<file path="src/rtl/tcp_m2s_dma_if.sv">
// tcp_m2s_dma_if: signal bundle for tcp_m2s_dma.
// Carries the descriptor handshake, the AXI4 read master channels,
// the AXIS byte stream toward the tx stream demux, and the status outputs.
// The master modport is the DMA side; the slave modport is the environment side.
interface tcp_m2s_dma_if #(
  parameter int ADDR_WIDTH = 32,
  parameter int LEN_WIDTH  = 16,
  parameter int DEST_WIDTH = 8
);
  logic                  s_desc_valid;
  logic                  s_desc_ready;
  logic [ADDR_WIDTH-1:0] s_desc_addr;
  logic [LEN_WIDTH-1:0]  s_desc_len;
  logic [DEST_WIDTH-1:0] s_desc_dest;

  logic                  m_axi_arvalid;
  logic                  m_axi_arready;
  logic [ADDR_WIDTH-1:0] m_axi_araddr;
  logic [7:0]            m_axi_arlen;
  logic [2:0]            m_axi_arsize;
  logic [1:0]            m_axi_arburst;

  logic                  m_axi_rvalid;
  logic                  m_axi_rready;
  logic [31:0]           m_axi_rdata;
  logic [1:0]            m_axi_rresp;
  logic                  m_axi_rlast;

  logic [7:0]            m_axis_tdata;
  logic [0:0]            m_axis_tkeep;
  logic                  m_axis_tvalid;
  logic                  m_axis_tready;
  logic                  m_axis_tlast;
  logic [DEST_WIDTH-1:0] m_axis_tdest;
  logic [0:0]            m_axis_tuser;

  logic                  o_done;
  logic                  o_err;
  logic                  o_busy;

  modport master (
    input  s_desc_valid, s_desc_addr, s_desc_len, s_desc_dest,
    output s_desc_ready,
    output m_axi_arvalid, m_axi_araddr, m_axi_arlen, m_axi_arsize, m_axi_arburst,
    input  m_axi_arready,
    input  m_axi_rvalid, m_axi_rdata, m_axi_rresp, m_axi_rlast,
    output m_axi_rready,
    output m_axis_tdata, m_axis_tkeep, m_axis_tvalid, m_axis_tlast, m_axis_tdest, m_axis_tuser,
    input  m_axis_tready,
    output o_done, o_err, o_busy
  );

  modport slave (
    output s_desc_valid, s_desc_addr, s_desc_len, s_desc_dest,
    input  s_desc_ready,
    input  m_axi_arvalid, m_axi_araddr, m_axi_arlen, m_axi_arsize, m_axi_arburst,
    output m_axi_arready,
    output m_axi_rvalid, m_axi_rdata, m_axi_rresp, m_axi_rlast,
    input  m_axi_rready,
    input  m_axis_tdata, m_axis_tkeep, m_axis_tvalid, m_axis_tlast, m_axis_tdest, m_axis_tuser,
    output m_axis_tready,
    input  o_done, o_err, o_busy
  );
endinterface

</file>
<file path="src/rtl/tcp_m2s_dma.sv">
// tcp_m2s_dma: memory-to-stream DMA feeding the TCP tx stream demux.
// Takes one descriptor (byte address, byte count, destination), reads the
// covering 32-bit words one AXI4 single-beat read at a time and emits the
// selected bytes little-endian on an 8-bit AXIS stream with tlast on the
// final byte.
// Optional feature: define TCP_M2S_DMA_ERR_EN to honour rresp. A failed read
// terminates the frame with a 0x00 byte flagged by tuser (if any byte was
// already sent) and reports o_err with o_done.
module tcp_m2s_dma #(
  parameter int ADDR_WIDTH = 32,
  parameter int LEN_WIDTH  = 16,
  parameter int DEST_WIDTH = 8
) (
  input logic           i_clk,
  input logic           i_rst,
  tcp_m2s_dma_if.master bus
);

  localparam logic [2:0] ST_IDLE   = 3'd0;
  localparam logic [2:0] ST_AR     = 3'd1;
  localparam logic [2:0] ST_R      = 3'd2;
  localparam logic [2:0] ST_STREAM = 3'd3;
  localparam logic [2:0] ST_DONE   = 3'd4;

  localparam logic [LEN_WIDTH-1:0]  LEN_ONE  = {{(LEN_WIDTH-1){1'b0}}, 1'b1};
  localparam logic [LEN_WIDTH-1:0]  LEN_TWO  = {{(LEN_WIDTH-2){1'b0}}, 2'b10};
  localparam logic [ADDR_WIDTH-1:0] ADDR_ONE = {{(ADDR_WIDTH-1){1'b0}}, 1'b1};

  logic [2:0]            state_r;
  logic [ADDR_WIDTH-1:0] cur_addr_r;
  logic [LEN_WIDTH-1:0]  remaining_r;
  logic [DEST_WIDTH-1:0] dest_r;
  logic [31:0]           word_r;
  logic [7:0]            tdata_r;
  logic                  desc_ready_r;
  logic                  arvalid_r;
  logic                  rready_r;
  logic                  tvalid_r;
  logic                  tlast_r;
  logic                  tuser_r;
  logic                  done_r;
  logic                  err_r;
  logic                  busy_r;
  logic                  emitted_r;   // at least one byte of this frame accepted
  logic                  err_flag_r;  // frame hit a read error
  logic                  err_byte_r;  // current tvalid byte is the error terminator

  logic [ADDR_WIDTH-1:0] next_addr_s;
  logic [LEN_WIDTH-1:0]  next_rem_s;
  logic                  rresp_bad_s;
  logic                  unused_s;

  // Pick byte lane 0..3 of a little-endian 32-bit word.
  function automatic logic [7:0] lane_byte(input logic [31:0] word, input logic [1:0] lane);
    case (lane)
      2'd0:    lane_byte = word[7:0];
      2'd1:    lane_byte = word[15:8];
      2'd2:    lane_byte = word[23:16];
      default: lane_byte = word[31:24];
    endcase
  endfunction

  // Byte-advance arithmetic and read-error qualification.
  always_comb begin
    next_addr_s = cur_addr_r + ADDR_ONE;
    next_rem_s  = remaining_r - LEN_ONE;
`ifdef TCP_M2S_DMA_ERR_EN
    rresp_bad_s = (bus.m_axi_rresp != 2'b00);
`else
    rresp_bad_s = 1'b0;
`endif
  end

  // Single-beat reads: rlast carries no information; rresp only matters with error handling.
  assign unused_s = ^{bus.m_axi_rlast, bus.m_axi_rresp};

  // Descriptor / read / stream sequencer with registered outputs.
  always_ff @(posedge i_clk or posedge i_rst) begin
    if (i_rst) begin
      state_r      <= ST_IDLE;
      cur_addr_r   <= '0;
      remaining_r  <= '0;
      dest_r       <= '0;
      word_r       <= 32'd0;
      tdata_r      <= 8'd0;
      desc_ready_r <= 1'b0;
      arvalid_r    <= 1'b0;
      rready_r     <= 1'b0;
      tvalid_r     <= 1'b0;
      tlast_r      <= 1'b0;
      tuser_r      <= 1'b0;
      done_r       <= 1'b0;
      err_r        <= 1'b0;
      busy_r       <= 1'b0;
      emitted_r    <= 1'b0;
      err_flag_r   <= 1'b0;
      err_byte_r   <= 1'b0;
    end else begin
      done_r <= 1'b0;
      err_r  <= 1'b0;
      case (state_r)
        ST_IDLE: begin
          if (bus.s_desc_valid && desc_ready_r) begin
            cur_addr_r   <= bus.s_desc_addr;
            remaining_r  <= bus.s_desc_len;
            dest_r       <= bus.s_desc_dest;
            desc_ready_r <= 1'b0;
            busy_r       <= 1'b1;
            emitted_r    <= 1'b0;
            err_flag_r   <= 1'b0;
            if (bus.s_desc_len == '0) begin
              state_r <= ST_DONE;
            end else begin
              state_r   <= ST_AR;
              arvalid_r <= 1'b1;
            end
          end else begin
            desc_ready_r <= 1'b1;
          end
        end
        ST_AR: begin
          if (bus.m_axi_arready) begin
            arvalid_r <= 1'b0;
            rready_r  <= 1'b1;
            state_r   <= ST_R;
          end
        end
        ST_R: begin
          if (bus.m_axi_rvalid) begin
            rready_r <= 1'b0;
            if (rresp_bad_s) begin
              err_flag_r <= 1'b1;
              if (emitted_r) begin
                tvalid_r   <= 1'b1;
                tdata_r    <= 8'h00;
                tlast_r    <= 1'b1;
                tuser_r    <= 1'b1;
                err_byte_r <= 1'b1;
                state_r    <= ST_STREAM;
              end else begin
                state_r <= ST_DONE;
              end
            end else begin
              word_r   <= bus.m_axi_rdata;
              tvalid_r <= 1'b1;
              tdata_r  <= lane_byte(bus.m_axi_rdata, cur_addr_r[1:0]);
              tlast_r  <= (remaining_r == LEN_ONE);
              state_r  <= ST_STREAM;
            end
          end
        end
        ST_STREAM: begin
          if (bus.m_axis_tready) begin
            emitted_r <= 1'b1;
            if (err_byte_r) begin
              tvalid_r   <= 1'b0;
              tlast_r    <= 1'b0;
              tuser_r    <= 1'b0;
              err_byte_r <= 1'b0;
              state_r    <= ST_DONE;
            end else begin
              cur_addr_r  <= next_addr_s;
              remaining_r <= next_rem_s;
              if (remaining_r == LEN_ONE) begin
                tvalid_r <= 1'b0;
                tlast_r  <= 1'b0;
                state_r  <= ST_DONE;
              end else if (cur_addr_r[1:0] == 2'b11) begin
                tvalid_r  <= 1'b0;
                arvalid_r <= 1'b1;
                state_r   <= ST_AR;
              end else begin
                tdata_r <= lane_byte(word_r, next_addr_s[1:0]);
                tlast_r <= (remaining_r == LEN_TWO);
              end
            end
          end
        end
        ST_DONE: begin
          done_r       <= 1'b1;
          err_r        <= err_flag_r;
          busy_r       <= 1'b0;
          desc_ready_r <= 1'b1;
          state_r      <= ST_IDLE;
        end
        default: begin
          state_r <= ST_IDLE;
        end
      endcase
    end
  end

  assign bus.s_desc_ready  = desc_ready_r;
  assign bus.m_axi_arvalid = arvalid_r;
  assign bus.m_axi_araddr  = {cur_addr_r[ADDR_WIDTH-1:2], 2'b00};
  assign bus.m_axi_arlen   = 8'd0;
  assign bus.m_axi_arsize  = 3'b010;
  assign bus.m_axi_arburst = 2'b01;
  assign bus.m_axi_rready  = rready_r;
  assign bus.m_axis_tdata  = tdata_r;
  assign bus.m_axis_tkeep  = 1'b1;
  assign bus.m_axis_tvalid = tvalid_r;
  assign bus.m_axis_tlast  = tlast_r;
  assign bus.m_axis_tdest  = dest_r;
  assign bus.m_axis_tuser  = tuser_r;
  assign bus.o_done        = done_r;
  assign bus.o_err         = err_r;
  assign bus.o_busy        = busy_r;

endmodule

</file>
<file path="src/flat_wrapper.sv">
// flat-port wrapper written by rule: the top's interface ports become plain ports
module tcp_m2s_dma_flat 
#(
  parameter int ADDR_WIDTH = 32,
  parameter int LEN_WIDTH  = 16,
  parameter int DEST_WIDTH = 8
)
  (i_clk, i_rst, bus_s_desc_valid, bus_s_desc_addr, bus_s_desc_len, bus_s_desc_dest, bus_s_desc_ready, bus_m_axi_arvalid, bus_m_axi_araddr, bus_m_axi_arlen, bus_m_axi_arsize, bus_m_axi_arburst, bus_m_axi_arready, bus_m_axi_rvalid, bus_m_axi_rdata, bus_m_axi_rresp, bus_m_axi_rlast, bus_m_axi_rready, bus_m_axis_tdata, bus_m_axis_tkeep, bus_m_axis_tvalid, bus_m_axis_tlast, bus_m_axis_tdest, bus_m_axis_tuser, bus_m_axis_tready, bus_o_done, bus_o_err, bus_o_busy);
  tcp_m2s_dma_if #(.ADDR_WIDTH(ADDR_WIDTH), .LEN_WIDTH(LEN_WIDTH), .DEST_WIDTH(DEST_WIDTH)) bus_i ();
  input logic i_clk;
  input logic i_rst;
  input wire logic [$bits(bus_i.s_desc_valid)-1:0] bus_s_desc_valid;
  input wire logic [$bits(bus_i.s_desc_addr)-1:0] bus_s_desc_addr;
  input wire logic [$bits(bus_i.s_desc_len)-1:0] bus_s_desc_len;
  input wire logic [$bits(bus_i.s_desc_dest)-1:0] bus_s_desc_dest;
  output wire logic [$bits(bus_i.s_desc_ready)-1:0] bus_s_desc_ready;
  output wire logic [$bits(bus_i.m_axi_arvalid)-1:0] bus_m_axi_arvalid;
  output wire logic [$bits(bus_i.m_axi_araddr)-1:0] bus_m_axi_araddr;
  output wire logic [$bits(bus_i.m_axi_arlen)-1:0] bus_m_axi_arlen;
  output wire logic [$bits(bus_i.m_axi_arsize)-1:0] bus_m_axi_arsize;
  output wire logic [$bits(bus_i.m_axi_arburst)-1:0] bus_m_axi_arburst;
  input wire logic [$bits(bus_i.m_axi_arready)-1:0] bus_m_axi_arready;
  input wire logic [$bits(bus_i.m_axi_rvalid)-1:0] bus_m_axi_rvalid;
  input wire logic [$bits(bus_i.m_axi_rdata)-1:0] bus_m_axi_rdata;
  input wire logic [$bits(bus_i.m_axi_rresp)-1:0] bus_m_axi_rresp;
  input wire logic [$bits(bus_i.m_axi_rlast)-1:0] bus_m_axi_rlast;
  output wire logic [$bits(bus_i.m_axi_rready)-1:0] bus_m_axi_rready;
  output wire logic [$bits(bus_i.m_axis_tdata)-1:0] bus_m_axis_tdata;
  output wire logic [$bits(bus_i.m_axis_tkeep)-1:0] bus_m_axis_tkeep;
  output wire logic [$bits(bus_i.m_axis_tvalid)-1:0] bus_m_axis_tvalid;
  output wire logic [$bits(bus_i.m_axis_tlast)-1:0] bus_m_axis_tlast;
  output wire logic [$bits(bus_i.m_axis_tdest)-1:0] bus_m_axis_tdest;
  output wire logic [$bits(bus_i.m_axis_tuser)-1:0] bus_m_axis_tuser;
  input wire logic [$bits(bus_i.m_axis_tready)-1:0] bus_m_axis_tready;
  output wire logic [$bits(bus_i.o_done)-1:0] bus_o_done;
  output wire logic [$bits(bus_i.o_err)-1:0] bus_o_err;
  output wire logic [$bits(bus_i.o_busy)-1:0] bus_o_busy;
  assign bus_i.s_desc_valid = bus_s_desc_valid;
  assign bus_i.s_desc_addr = bus_s_desc_addr;
  assign bus_i.s_desc_len = bus_s_desc_len;
  assign bus_i.s_desc_dest = bus_s_desc_dest;
  assign bus_s_desc_ready = bus_i.s_desc_ready;
  assign bus_m_axi_arvalid = bus_i.m_axi_arvalid;
  assign bus_m_axi_araddr = bus_i.m_axi_araddr;
  assign bus_m_axi_arlen = bus_i.m_axi_arlen;
  assign bus_m_axi_arsize = bus_i.m_axi_arsize;
  assign bus_m_axi_arburst = bus_i.m_axi_arburst;
  assign bus_i.m_axi_arready = bus_m_axi_arready;
  assign bus_i.m_axi_rvalid = bus_m_axi_rvalid;
  assign bus_i.m_axi_rdata = bus_m_axi_rdata;
  assign bus_i.m_axi_rresp = bus_m_axi_rresp;
  assign bus_i.m_axi_rlast = bus_m_axi_rlast;
  assign bus_m_axi_rready = bus_i.m_axi_rready;
  assign bus_m_axis_tdata = bus_i.m_axis_tdata;
  assign bus_m_axis_tkeep = bus_i.m_axis_tkeep;
  assign bus_m_axis_tvalid = bus_i.m_axis_tvalid;
  assign bus_m_axis_tlast = bus_i.m_axis_tlast;
  assign bus_m_axis_tdest = bus_i.m_axis_tdest;
  assign bus_m_axis_tuser = bus_i.m_axis_tuser;
  assign bus_i.m_axis_tready = bus_m_axis_tready;
  assign bus_o_done = bus_i.o_done;
  assign bus_o_err = bus_i.o_err;
  assign bus_o_busy = bus_i.o_busy;
  tcp_m2s_dma #(.ADDR_WIDTH(ADDR_WIDTH), .LEN_WIDTH(LEN_WIDTH), .DEST_WIDTH(DEST_WIDTH)) u_core (.i_clk(i_clk), .i_rst(i_rst), .bus(bus_i));
endmodule
</file>
<file path="config.mk">
export PLATFORM = asap7
export DESIGN_NAME = tcp_m2s_dma_flat
export DESIGN_NICKNAME = d
export VERILOG_FILES = /design/src/rtl/tcp_m2s_dma_if.sv /design/src/rtl/tcp_m2s_dma.sv /design/src/flat_wrapper.sv
export SDC_FILE = /design/constraint.sdc
export NUM_CORES = 1
export LEC_CHECK = 0
export BUFFER_PORTS_ARGS = -buffer_cell BUFx2_ASAP7_75t_R
export CAP_MARGIN = 20
export CORE_AREA = 1 1 18.4 18.6
export CORNER = WC
export CTS_CLUSTER_DIAMETER = 50
export DETAILED_ROUTE_END_ITERATION = 16
export DIE_AREA = 0 0 19.4 19.6
export PLACE_DENSITY = 0.59
export SYNTH_ARGS = -nofsm -noshare
export SYNTH_HDL_FRONTEND = slang
export SYNTH_SLANG_ARGS = --single-unit
</file>
<file path="constraint.sdc">
# times in ps, capacitances in fF
create_clock -name i_clk -period 1337 [get_ports i_clk]
set_clock_uncertainty 5 [all_clocks]
set_input_delay 66.85 -clock i_clk [delete_from_list [all_inputs] [get_ports i_clk]]
set_output_delay 66.85 -clock i_clk [all_outputs]
set_load 0.5 [all_outputs]
</file>
==> flow_metrics.py, run 1 <==
metrics = {
    "run_status": {
        "outcome": "finished clean",
    },
    "finish": {
        "layout-drive-gt1-share": 0.385,
        "fin_nets": 1123,
        "final_area_um2": 122,
        "insertedDiodeCount": 0,
        "n_fill_cell": 1623,
        "syn_to_final_growth_pct": 17.3,
    },
    "cts": {
        "cts_tree": "done",
        "cts.sinks": 106,
        "post-cts-setup-buffers": 0,
        "cts_max_level": 3,
        "clock_latency_ps": 101,
        "clockRootBuffer": "BUFx4",
        "cts_buffer_depth": 2,
        "clk_pin_slew_worst_paths_ps": 45,
        "numCtsBuffers": 9,
    },
    "timing": {
        "hold_viol_final": 0,
        "fin_setup_tns_ps": 0,
        "max-slew-margin-rel": 0.188,
        "setup_ws_ps": 459,
        "period_needed_ps": 878,
        "fmax_mhz": 1140,
        "timing.final.crit_share": 0.657,
        "maxSlewViolCount": 0,
        "rsz0062_at_grt": "false",
        "worst_pin_slew_ps": 260,
        "setup-violations-final": 0,
    },
    "setup_path": {
        "cp-end-kind": "flip-flop",
        "cp.arrival_ps": 949,
        "critical_path_class": "flip-flop to flip-flop",
        "cp-start-kind": "flip-flop",
        "required_ps": 1408,
        "worst-path-max-fanout": 29,
    },
    "place": {
        "dp_hpwl_mm": 1.84,
        "place_congestion": 0.534,
        "post-place-ws_ps": 459,
        "place_area_um2": 116,
        "port_buffers": 146,
    },
    "global_routing": {
        "overflow": 0,
        "grt_start_max_net_pins": 68,
        "grt_pass1_wl_mm": 3.99,
        "grt_util_all_layers": 0.0817,
        "grt_pass1_vias": 7607,
    },
    "routing": {
        "first_iter_violations": 214,
        "wl_per_cell_um": 2.24,
        "num_vias": 8283,
        "drc": 0,
        "final_antenna_net_count": 0,
        "via_per_inst": 7.15,
        "firstDrtPassIters": 4,
        "postRouteWirelength_mm": 2.60,
    },
    "hold_path": {
        "min_path_type": "input pin to async pin",
    },
    "floorplan": {
        "num_io_pins": 168,
        "num_rows": 64,
        "core_um2": 300,
        "die_h_um": 19.6,
        "start_util": 0.346,
        "die_w_um": 19.4,
        "dieArea_um2": 380,
    },
    "synth": {
        "synthCells": 796,
        "synth_area_leaders": "DFFASRHQNx1 39%, OA21x2 7.8%, BUFx2 7.2%",
        "yosys.cell_count.top_type": "DFFASRHQNx1",
        "yosys_warnings": 1,
        "yosysUniqueCellTypes": 39,
        "synth_top_area_cell": "DFFASRHQNx1",
        "synth_area_um2": 104,
        "synth-adder-area-share": 0,
        "ys.flop_type": "DFFASRHQNx1",
        "synth_area_per_cell_um2": 0.130,
        "ys_top_cells_by_count": "106 x DFFASRHQNx1, 102 x BUFx2, 85 x INVx1",
        "synth_seq_cells": 106,
        "synth-simple-area-share": 0.202,
        "synth-async-reset-ratio": 1.00,
        "synth_comb_area_leader": "compound AO/OA/AOI/OAI gates",
        "synth.top_cell.area_share": 0.387,
        "yosys.area_share.xor_xnor": 0.00155,
        "yosysSeqAreaShare": 0.387,
        "synth-compound-area-share": 0.292,
    },
    "pwr": {
        "ir_drop_mv": 0.852,
        "total_power_mw": 0.457,
        "p_per_area_nw_per_um2": 3760,
        "leakage_nw": 1110,
    },
    "job": {
        "cap_violations": 0,
    },
}
cell type report:
type	count	area [um^2]	share of cell area
Tap cell	128	3.73	0.0307
Inverter	85	3.76	0.0309
Clock inverter	2	0.190	0.00156
Multi-Input combinational cell	492	51.4	0.423
Tie cell	124	5.42	0.0446
Timing Repair Buffer	208	15.2	0.125
Sequential cell	106	40.2	0.330
Clock buffer	14	1.68	0.0138
critical path, cell delays in order, from the launching register on:
cell and delay (ps):
DFFASRHQNx1 91, BUFx2 75, INVx1 105, OR4x1 100
BUFx2 117, AND2x2 102, BUFx2 127, OR5x1 72
OA211x2 40
power breakdown:
group / switching, mW / total, mW / internal [mW] / leakage (nW)
combinational: 0.122 / 0.252 / 0.129 / 797
sequential: 0.0350 / 0.162 / 0.126 / 278
clock: 0.0249 / 0.0437 / 0.0187 / 32.6
path summary, 6_finish.rpt:
| kind | start | endpoint | slack [ps] | cells after the start |
|---|---|---|---|---|
| setup reg to reg | u_core.state_r[2] | u_core.cur_addr_r[29] | 459 | 8 |
| min in group i_clk | bus_s_desc_addr[12] | u_core.cur_addr_r[12] | 8 | 4 |
| hold / removal | i_rst | u_core.bus.m_axis_tdata[5] | 4 | 2 |
| hold reg to reg | u_core.remaining_r[11] | u_core.remaining_r[11] | 79 | 1 |
| max in group asynchronous | i_rst | u_core.bus.m_axis_tdest[2] | 1102 | 3 |
| setup / recovery | u_core.state_r[2] | u_core.cur_addr_r[29] | 459 | 8 |
state kept, by name, indices dropped and copies added (netlist names):
register / count
u_core.cur_addr_r: 32
u_core.word_r: 32
u_core.remaining_r: 16
u_core.bus.m_axis_tdata: 8
u_core.bus.m_axis_tdest: 8
u_core.state_r: 3
u_core.bus.m_axi_arvalid: 1
u_core.bus.m_axi_rready: 1
u_core.bus.m_axis_tlast: 1
u_core.bus.m_axis_tvalid: 1
u_core.bus.o_busy: 1
u_core.bus.o_done: 1
u_core.bus.s_desc_ready: 1
logic make-up (layout without fill, tap and decap cells):
family / Yosys count / after routing
and+or+nand+nor: 226 / 226
xor gates and xnor gates: 1 / 1
DFF: 106 / 106
other: 2 / 124
buffers and inverters: 196 / 309
AOI/OAI and AO/OA: 265 / 265
layer usage:
layer	vias to the layer above	global-route usage	wire, um
M7	-	0	0
M6	0	0	0
M5	0	0.0279	118
M4	99	0.0242	216
M3	442	0.157	1200
M2	4672	0.191	1070
M1	3070	-	-
placed cells by master, fill, tap and decap left out, types with 16 or more instances in the layout:
cell type	Yosys	layout
BUFx2	102	207
TIEHIx1	1	109
DFFASRHQNx1	106	106
INVx1	85	84
OA21x2	79	79
AO21x1	58	58
NAND2x1	57	57
OR3x1	46	46
OR2x2	27	27
AOI21x1	27	27
OA211x2	24	24
OR4x1	23	23
OAI21x1	18	18
AND3x1	16	16
what timing repair did:
| action | CTS | global route |
|---|---|---|
| endpoints found under the hold margin | 50 | 2 |
| resized for setup | 0 | 0 |
| hold buffers | 50 | 2 |
metrics by stage:
step	utilization	hold slack (ps)	cells
finish	0.406	4.28	1159
global route	0.406	0.0429	1159
CTS	0.406	1.56	1157
detailed placement	0.387	79.2	1091
global placement	0.387	80.4	1091
floorplan	-	70.1	918
Note: power is estimated with default switching activity, not from simulation.
==> run 2, diff against run 1 <==
Settings changed: ABC_AREA set to 1, CORE_AREA 1 1 18.4 18.6 to 1 1 19 19.2, DIE_AREA 0 0 19.4 19.6 to 0 0 20 20.2.
Clock period 1337 ps to 870 ps, I/O delays scaled along.
==> flow_metrics.py, run 2 <==
metrics = {
    "synth": {
        "synth_top_area_cell": "DFFASRHQNx1",
        "synth.top_cell.area_share": 0.362,
        "synth_area_um2": 111,
        "synth_seq_cells": 106,
        "ys.flop_type": "DFFASRHQNx1",
        "synth-async-reset-ratio": 1.00,
        "synth_comb_area_leader": "compound AO/OA/AOI/OAI gates",
        "yosysUniqueCellTypes": 30,
        "yosys.cell_count.top_type": "INVx1",
        "ys_top_cells_by_count": "120 x INVx1, 106 x DFFASRHQNx1, 104 x NAND2x1, 104 x NOR2x1, 88 x OAI21x1",
        "synthCells": 900,
        "synth_area_per_cell_um2": 0.123,
        "yosys.area_share.xor_xnor": 0,
        "yosys_warnings": 1,
        "synth_area_leaders": "DFFASRHQNx1 36%, OAI21x1 9.2%, NAND2x1 8.2%",
        "synth-compound-area-share": 0.275,
        "synth-simple-area-share": 0.256,
        "synth-adder-area-share": 0,
        "yosysSeqAreaShare": 0.362,
    },
    "finish": {
        "n_fill_cell": 1789,
        "fin_nets": 1341,
        "final_area_um2": 138,
        "insertedDiodeCount": 0,
        "layout-drive-gt1-share": 0.307,
        "syn_to_final_growth_pct": 23.8,
        "fin_cells": 1383,
        "final_common_cell": "BUFx2",
        "reg_top3": "u_core.cur_addr_r x32, u_core.word_r x32, u_core.remaining_r x16",
        "mostFrequentLayoutCells": "292 x BUFx2, 118 x INVx1, 109 x TIEHIx1, 106 x DFFASRHQNx1",
    },
    "setup_path": {
        "crit_start": "u_core.state_r[0]",
        "worst-path-max-fanout": 23,
        "cp-start-kind": "flip-flop",
        "rr_worst_depth": 6,
        "cp.arrival_ps": 691,
        "required_ps": 933,
        "timing.rr.start": "u_core.state_r[0]",
        "crit_path_top_delay_cell": "DFFASRHQNx1",
        "cp-end-kind": "flip-flop",
        "worst_path_largest_cell_delay_ps": 135,
        "cp_cell_sequence": "NAND2x1, OR3x1, NAND2x2, BUFx3, OAI21x1, OAI22x1",
        "critical_path_class": "flip-flop to flip-flop",
    },
    "timing": {
        "setup-violations-final": 0,
        "timing.final.crit_share": 0.722,
        "max-slew-margin-rel": 0.252,
        "hold_viol_final": 0,
        "worst_pin_slew_ps": 239,
        "fmax_mhz": 1590,
        "rsz0062_at_grt": "false",
        "maxSlewViolCount": 0,
        "fin_setup_tns_ps": 0,
        "period_needed_ps": 628,
    },
    "place": {
        "port_buffers": 146,
        "dp_hpwl_mm": 1.94,
        "dp_cells": 1225,
        "place_congestion": 0.540,
        "place_area_um2": 125,
    },
    "pwr": {
        "leakage_nw": 1230,
        "ir_drop_mv": 1.49,
        "p_per_area_nw_per_um2": 5270,
        "total_power_mw": 0.724,
    },
    "global_routing": {
        "grt_pass1_vias": 8428,
        "overflow": 0,
        "grt_start_max_net_pins": 66,
        "grt_pass1_wl_mm": 4.23,
        "grt_util_all_layers": 0.0813,
    },
    "routing": {
        "wl_per_cell_um": 1.95,
        "firstDrtPassIters": 4,
        "final_antenna_net_count": 0,
        "postRouteWirelength_mm": 2.69,
        "drc": 0,
        "num_vias": 8891,
        "via_per_inst": 6.43,
        "first_iter_violations": 122,
    },
    "cts": {
        "post-cts-setup-buffers": 0,
        "cts_max_level": 3,
        "clk_pin_slew_worst_paths_ps": 46,
        "cts_hold_buffers": 127,
        "cts_tree": "done",
        "cts.sinks": 106,
        "clockRootBuffer": "BUFx4",
        "cts_resized": 0,
        "clock_latency_ps": 100,
        "cts_buffer_depth": 2,
        "numCtsBuffers": 9,
    },
    "floorplan": {
        "num_rows": 67,
        "dieArea_um2": 404,
        "num_io_pins": 168,
        "core_um2": 324,
        "die_h_um": 20.2,
        "die_w_um": 20,
        "start_util": 0.342,
    },
    "hold_path": {
        "min_path_type": "input pin to flip-flop",
        "min_delay_path_depth": 4,
        "worstHoldStart": "bus_m_axi_rdata[19]",
    },
    "job": {
        "cap_violations": 0,
    },
    "run_status": {
        "outcome": "finished clean",
    },
}
-- run 2: routing by layer --
metal | up-vias | global-route usage | wire (um)
M3 | 444 | 0.160 | 1280
M4 | 85 | 0.0236 | 243
M2 | 4915 | 0.190 | 1070
M6 | 0 | 0 | 0
M5 | 0 | 0.0232 | 92
M7 | - | 0 | 0
M1 | 3447 | - | -
-- run 2: per-stage QoR --
stage                      util  hold slack [ps]  worst slack (ps)
final                     0.424             6.70               242
after CTS                 0.421            0.421               248
after global routing      0.424            0.142               222
after detailed placement  0.387             75.2               253
after floorplan               -             47.9               323
after global placement    0.387             74.6               263
-- run 2: logic make-up (layout without fill, tap and decap cells) --
| family | count (synthesis) | count (layout) |
|---|---|---|
| other | 2 | 124 |
| AO/OA/AOI/OAI | 274 | 274 |
| AND/OR/NAND/NOR | 310 | 310 |
| buffers and inverters | 208 | 435 |
| flip-flops | 106 | 106 |
-- run 2: worst max-delay path: cells and delay by family, from the launching register on --
kind | cells | cell delay [ps]
compound gates | 2 | 65
simple gates | 3 | 277
flops | 1 | 135
buf+inv | 1 | 99
-- run 2: layout make-up --
class	count	area [um^2]	share of cell area
Sequential cell	106	40.2	0.292
Tap cell	134	3.91	0.0284
Inverter	123	5.51	0.0401
Clock inverter	3	0.262	0.00191
Clock buffer	13	1.52	0.0110
Tie cell	124	5.42	0.0394
Timing Repair Buffer	296	21.8	0.158
Multi-Input combinational cell	584	58.9	0.429
-- run 2: path summary, 6_finish.rpt --
| kind | slack (ps) | to |
|---|---|---|
| setup / recovery | 242 | u_core.cur_addr_r[7] |
| hold / removal | 7 | u_core.word_r[19] |
| setup reg to reg | 242 | u_core.cur_addr_r[7] |
| hold reg to reg | 80 | u_core.bus.s_desc_ready |
| max in group asynchronous | 635 | u_core.remaining_r[9] |
| min in group asynchronous | 16 | u_core.bus.m_axis_tdata[4] |
-- run 2: power breakdown --
part / internal [mW] / switching, mW
logic: 0.184 / 0.238
clock network: 0.0260 / 0.0383
registers: 0.188 / 0.0489
total: 0.398 / 0.325
==> run 3, diff against run 2 <==
Settings changed: PLACE_DENSITY 0.59 to 0.61.
Clock period 870 ps to 513 ps, I/O delays scaled along.
==> flow_metrics.py, run 3 (synthesis gave the netlist of run 2 again) <==
metrics = {
    "run_status": {
        "outcome": "finished clean",
    },
    "finish": {
        "reg_top3": "u_core.cur_addr_r x32, u_core.word_r x32, u_core.remaining_r x16",
        "fin_nets": 1450,
        "syn_to_final_growth_pct": 31.3,
        "insertedDiodeCount": 0,
        "final_common_cell": "BUFx2",
        "fin_cells": 1492,
        "mostFrequentLayoutCells": "395 x BUFx2, 118 x INVx1, 109 x TIEHIx1, 106 x DFFASRHQNx1",
        "layout-drive-gt1-share": 0.362,
        "final_util": 0.450,
    },
    "setup_path": {
        "worst-path-max-fanout": 53,
        "rr_worst_depth": 7,
        "reg2reg_slack_ps": 30,
        "cp_cell_sequence": "INVx3, NOR2x2, NAND2x2, BUFx5, NOR2x1, AO32x1, AOI21x1",
        "timing.rr.start": "u_core.state_r[2]",
        "required_ps": 581,
        "critical_path_class": "flip-flop to flip-flop",
        "rr_endpoint": "u_core.remaining_r[3]",
        "cp.arrival_ps": 552,
        "cp-start-kind": "flip-flop",
        "crit_family": "buffers and inverters",
        "cp-end-kind": "flip-flop",
        "cp_num_buf_inv": 2,
        "crit_path_top_delay_cell": "DFFASRHQNx1",
        "worst_path_largest_cell_delay_ps": 112,
    },
    "pwr": {
        "clkPwrFrac": 0.085,
        "leakage_nw": 1370,
        "switching_share": 0.442,
        "power_frac_comb": 0.606,
        "p_switching_mw": 0.566,
        "sequentialPowerShare": 0.310,
        "p_int_mw": 0.712,
        "ir_drop_mv": 3.30,
        "p_per_area_nw_per_um2": 8780,
    },
    "hold_path": {
        "worstHoldStart": "bus_s_desc_len[0]",
        "min_delay_path_depth": 4,
        "min_path_type": "input pin to flip-flop",
        "hold_path_end": "u_core.remaining_r[0]",
    },
    "floorplan": {
        "num_io_pins": 168,
        "die_w_um": 20,
        "dieArea_um2": 404,
        "num_rows": 67,
        "start_util": 0.342,
        "die_h_um": 20.2,
        "core_um2": 324,
    },
    "routing": {
        "wl_per_cell_um": 1.86,
        "first_iter_violations": 117,
        "num_vias": 9334,
        "via_per_inst": 6.26,
        "final_antenna_net_count": 0,
        "m4_length_um": 259,
        "wl_m3_mm": 1.35,
        "m2Wirelength_mm": 1.07,
        "drc": 0,
        "postRouteWirelength_mm": 2.77,
        "firstDrtPassIters": 6,
    },
    "timing": {
        "hold_viol_final": 0,
        "worst_pin_slew_ps": 244,
        "fmax_mhz": 2070,
        "fin_hold_ws_ps": 7.23,
        "fin_setup_tns_ps": 0,
        "maxSlewViolCount": 0,
        "period_needed_ps": 483,
        "setup-violations-final": 0,
        "rsz0062_at_grt": "false",
        "timing.final.crit_share": 0.942,
        "max-slew-margin-rel": 0.236,
    },
    "cts": {
        "clockRootBuffer": "BUFx4",
        "cts_buffer_depth": 2,
        "cts.sinks": 106,
        "post-cts-setup-buffers": 0,
        "clock_latency_ps": 102,
        "cts_max_level": 3,
        "cts_tree": "done",
        "numCtsBuffers": 9,
        "clk_pin_slew_worst_paths_ps": 47,
    },
    "global_routing": {
        "grt_start_max_net_pins": 66,
        "overflow": 0,
        "grt_pass1_vias": 9075,
        "grt_pass1_wl_mm": 4.44,
        "grt_util_all_layers": 0.0848,
    },
    "place": {
        "dp_hpwl_mm": 2.01,
        "place_congestion": 0.545,
        "port_buffers": 146,
        "dp_cells": 1251,
    },
    "job": {
        "cap_violations": 0,
    },
}
run 3: cell types whose count changed in the layout (fill, tap and decap cells not counted), moves of 2 or more:
cell and change:
BUFx6f +6, BUFx5 -2, BUFx2 +103, BUFx3 +3, BUFx10 +2, BUFx8 -3
run 3: worst max-delay path by stage:
stage	start	to	slack, ps	depth (start not counted)
floorplan	u_core.state_r[2]	u_core.bus.m_axis_tdata[0]	13	9
global placement	u_core.state_r[2]	u_core.state_r[2]	38	8
detailed placement	u_core.state_r[2]	u_core.state_r[2]	34	8
CTS	u_core.state_r[2]	u_core.remaining_r[2]	31	9
global route	u_core.state_r[2]	u_core.remaining_r[3]	10	7
finish	u_core.state_r[2]	u_core.remaining_r[3]	30	7
run 3: what timing repair did:
item,in CTS,in global routing
hold endpoints to repair,157,2
hold buffers,223,2
gates resized for setup,0,0
run 3: metrics by stage:
step / power, mW / cell area (um^2) / setup slack (ps)
after floorplan: 1.01 / 116 / 13.1
after global placement: 1.13 / 128 / 37.8
after detailed placement: 1.13 / 128 / 33.7
after CTS: 1.28 / 146 / 30.7
after global routing: 1.34 / 146 / 10.0
final: 1.28 / 146 / 29.6
run 3: cell type report:
type	count	area, um^2
Sequential cell	106	40.2
Multi-Input combinational cell	584	58.9
Inverter	123	5.51
Timing Repair Buffer	405	30.1
Clock inverter	3	0.248
Tie cell	124	5.42
Clock buffer	13	1.47
Tap cell	134	3.91
Fill cell	1780	179
run 3: worst min-delay path, cell delays in order:
cell    delay [ps]
BUFx2           23
BUFx2           32
AO21x1          32
AO21x1          29
run 3: per-layer routing:
layer,global-route usage,share of wire,vias up
M7,0,0,-
M6,0,0,0
M5,0.0223,0.032,0
M4,0.0256,0.093,99
M3,0.173,0.49,512
M2,0.192,0.39,5058
M1,-,-,3665
run 3: power groups by stage:
stage	combinational [mW]	clock [mW]	sequential, mW
finish	0.775	0.108	0.396
detailed placement	0.728	0	0.402
global placement	0.724	0	0.401
CTS	0.777	0.110	0.396
global route	0.821	0.116	0.403
floorplan	0.614	0	0.395
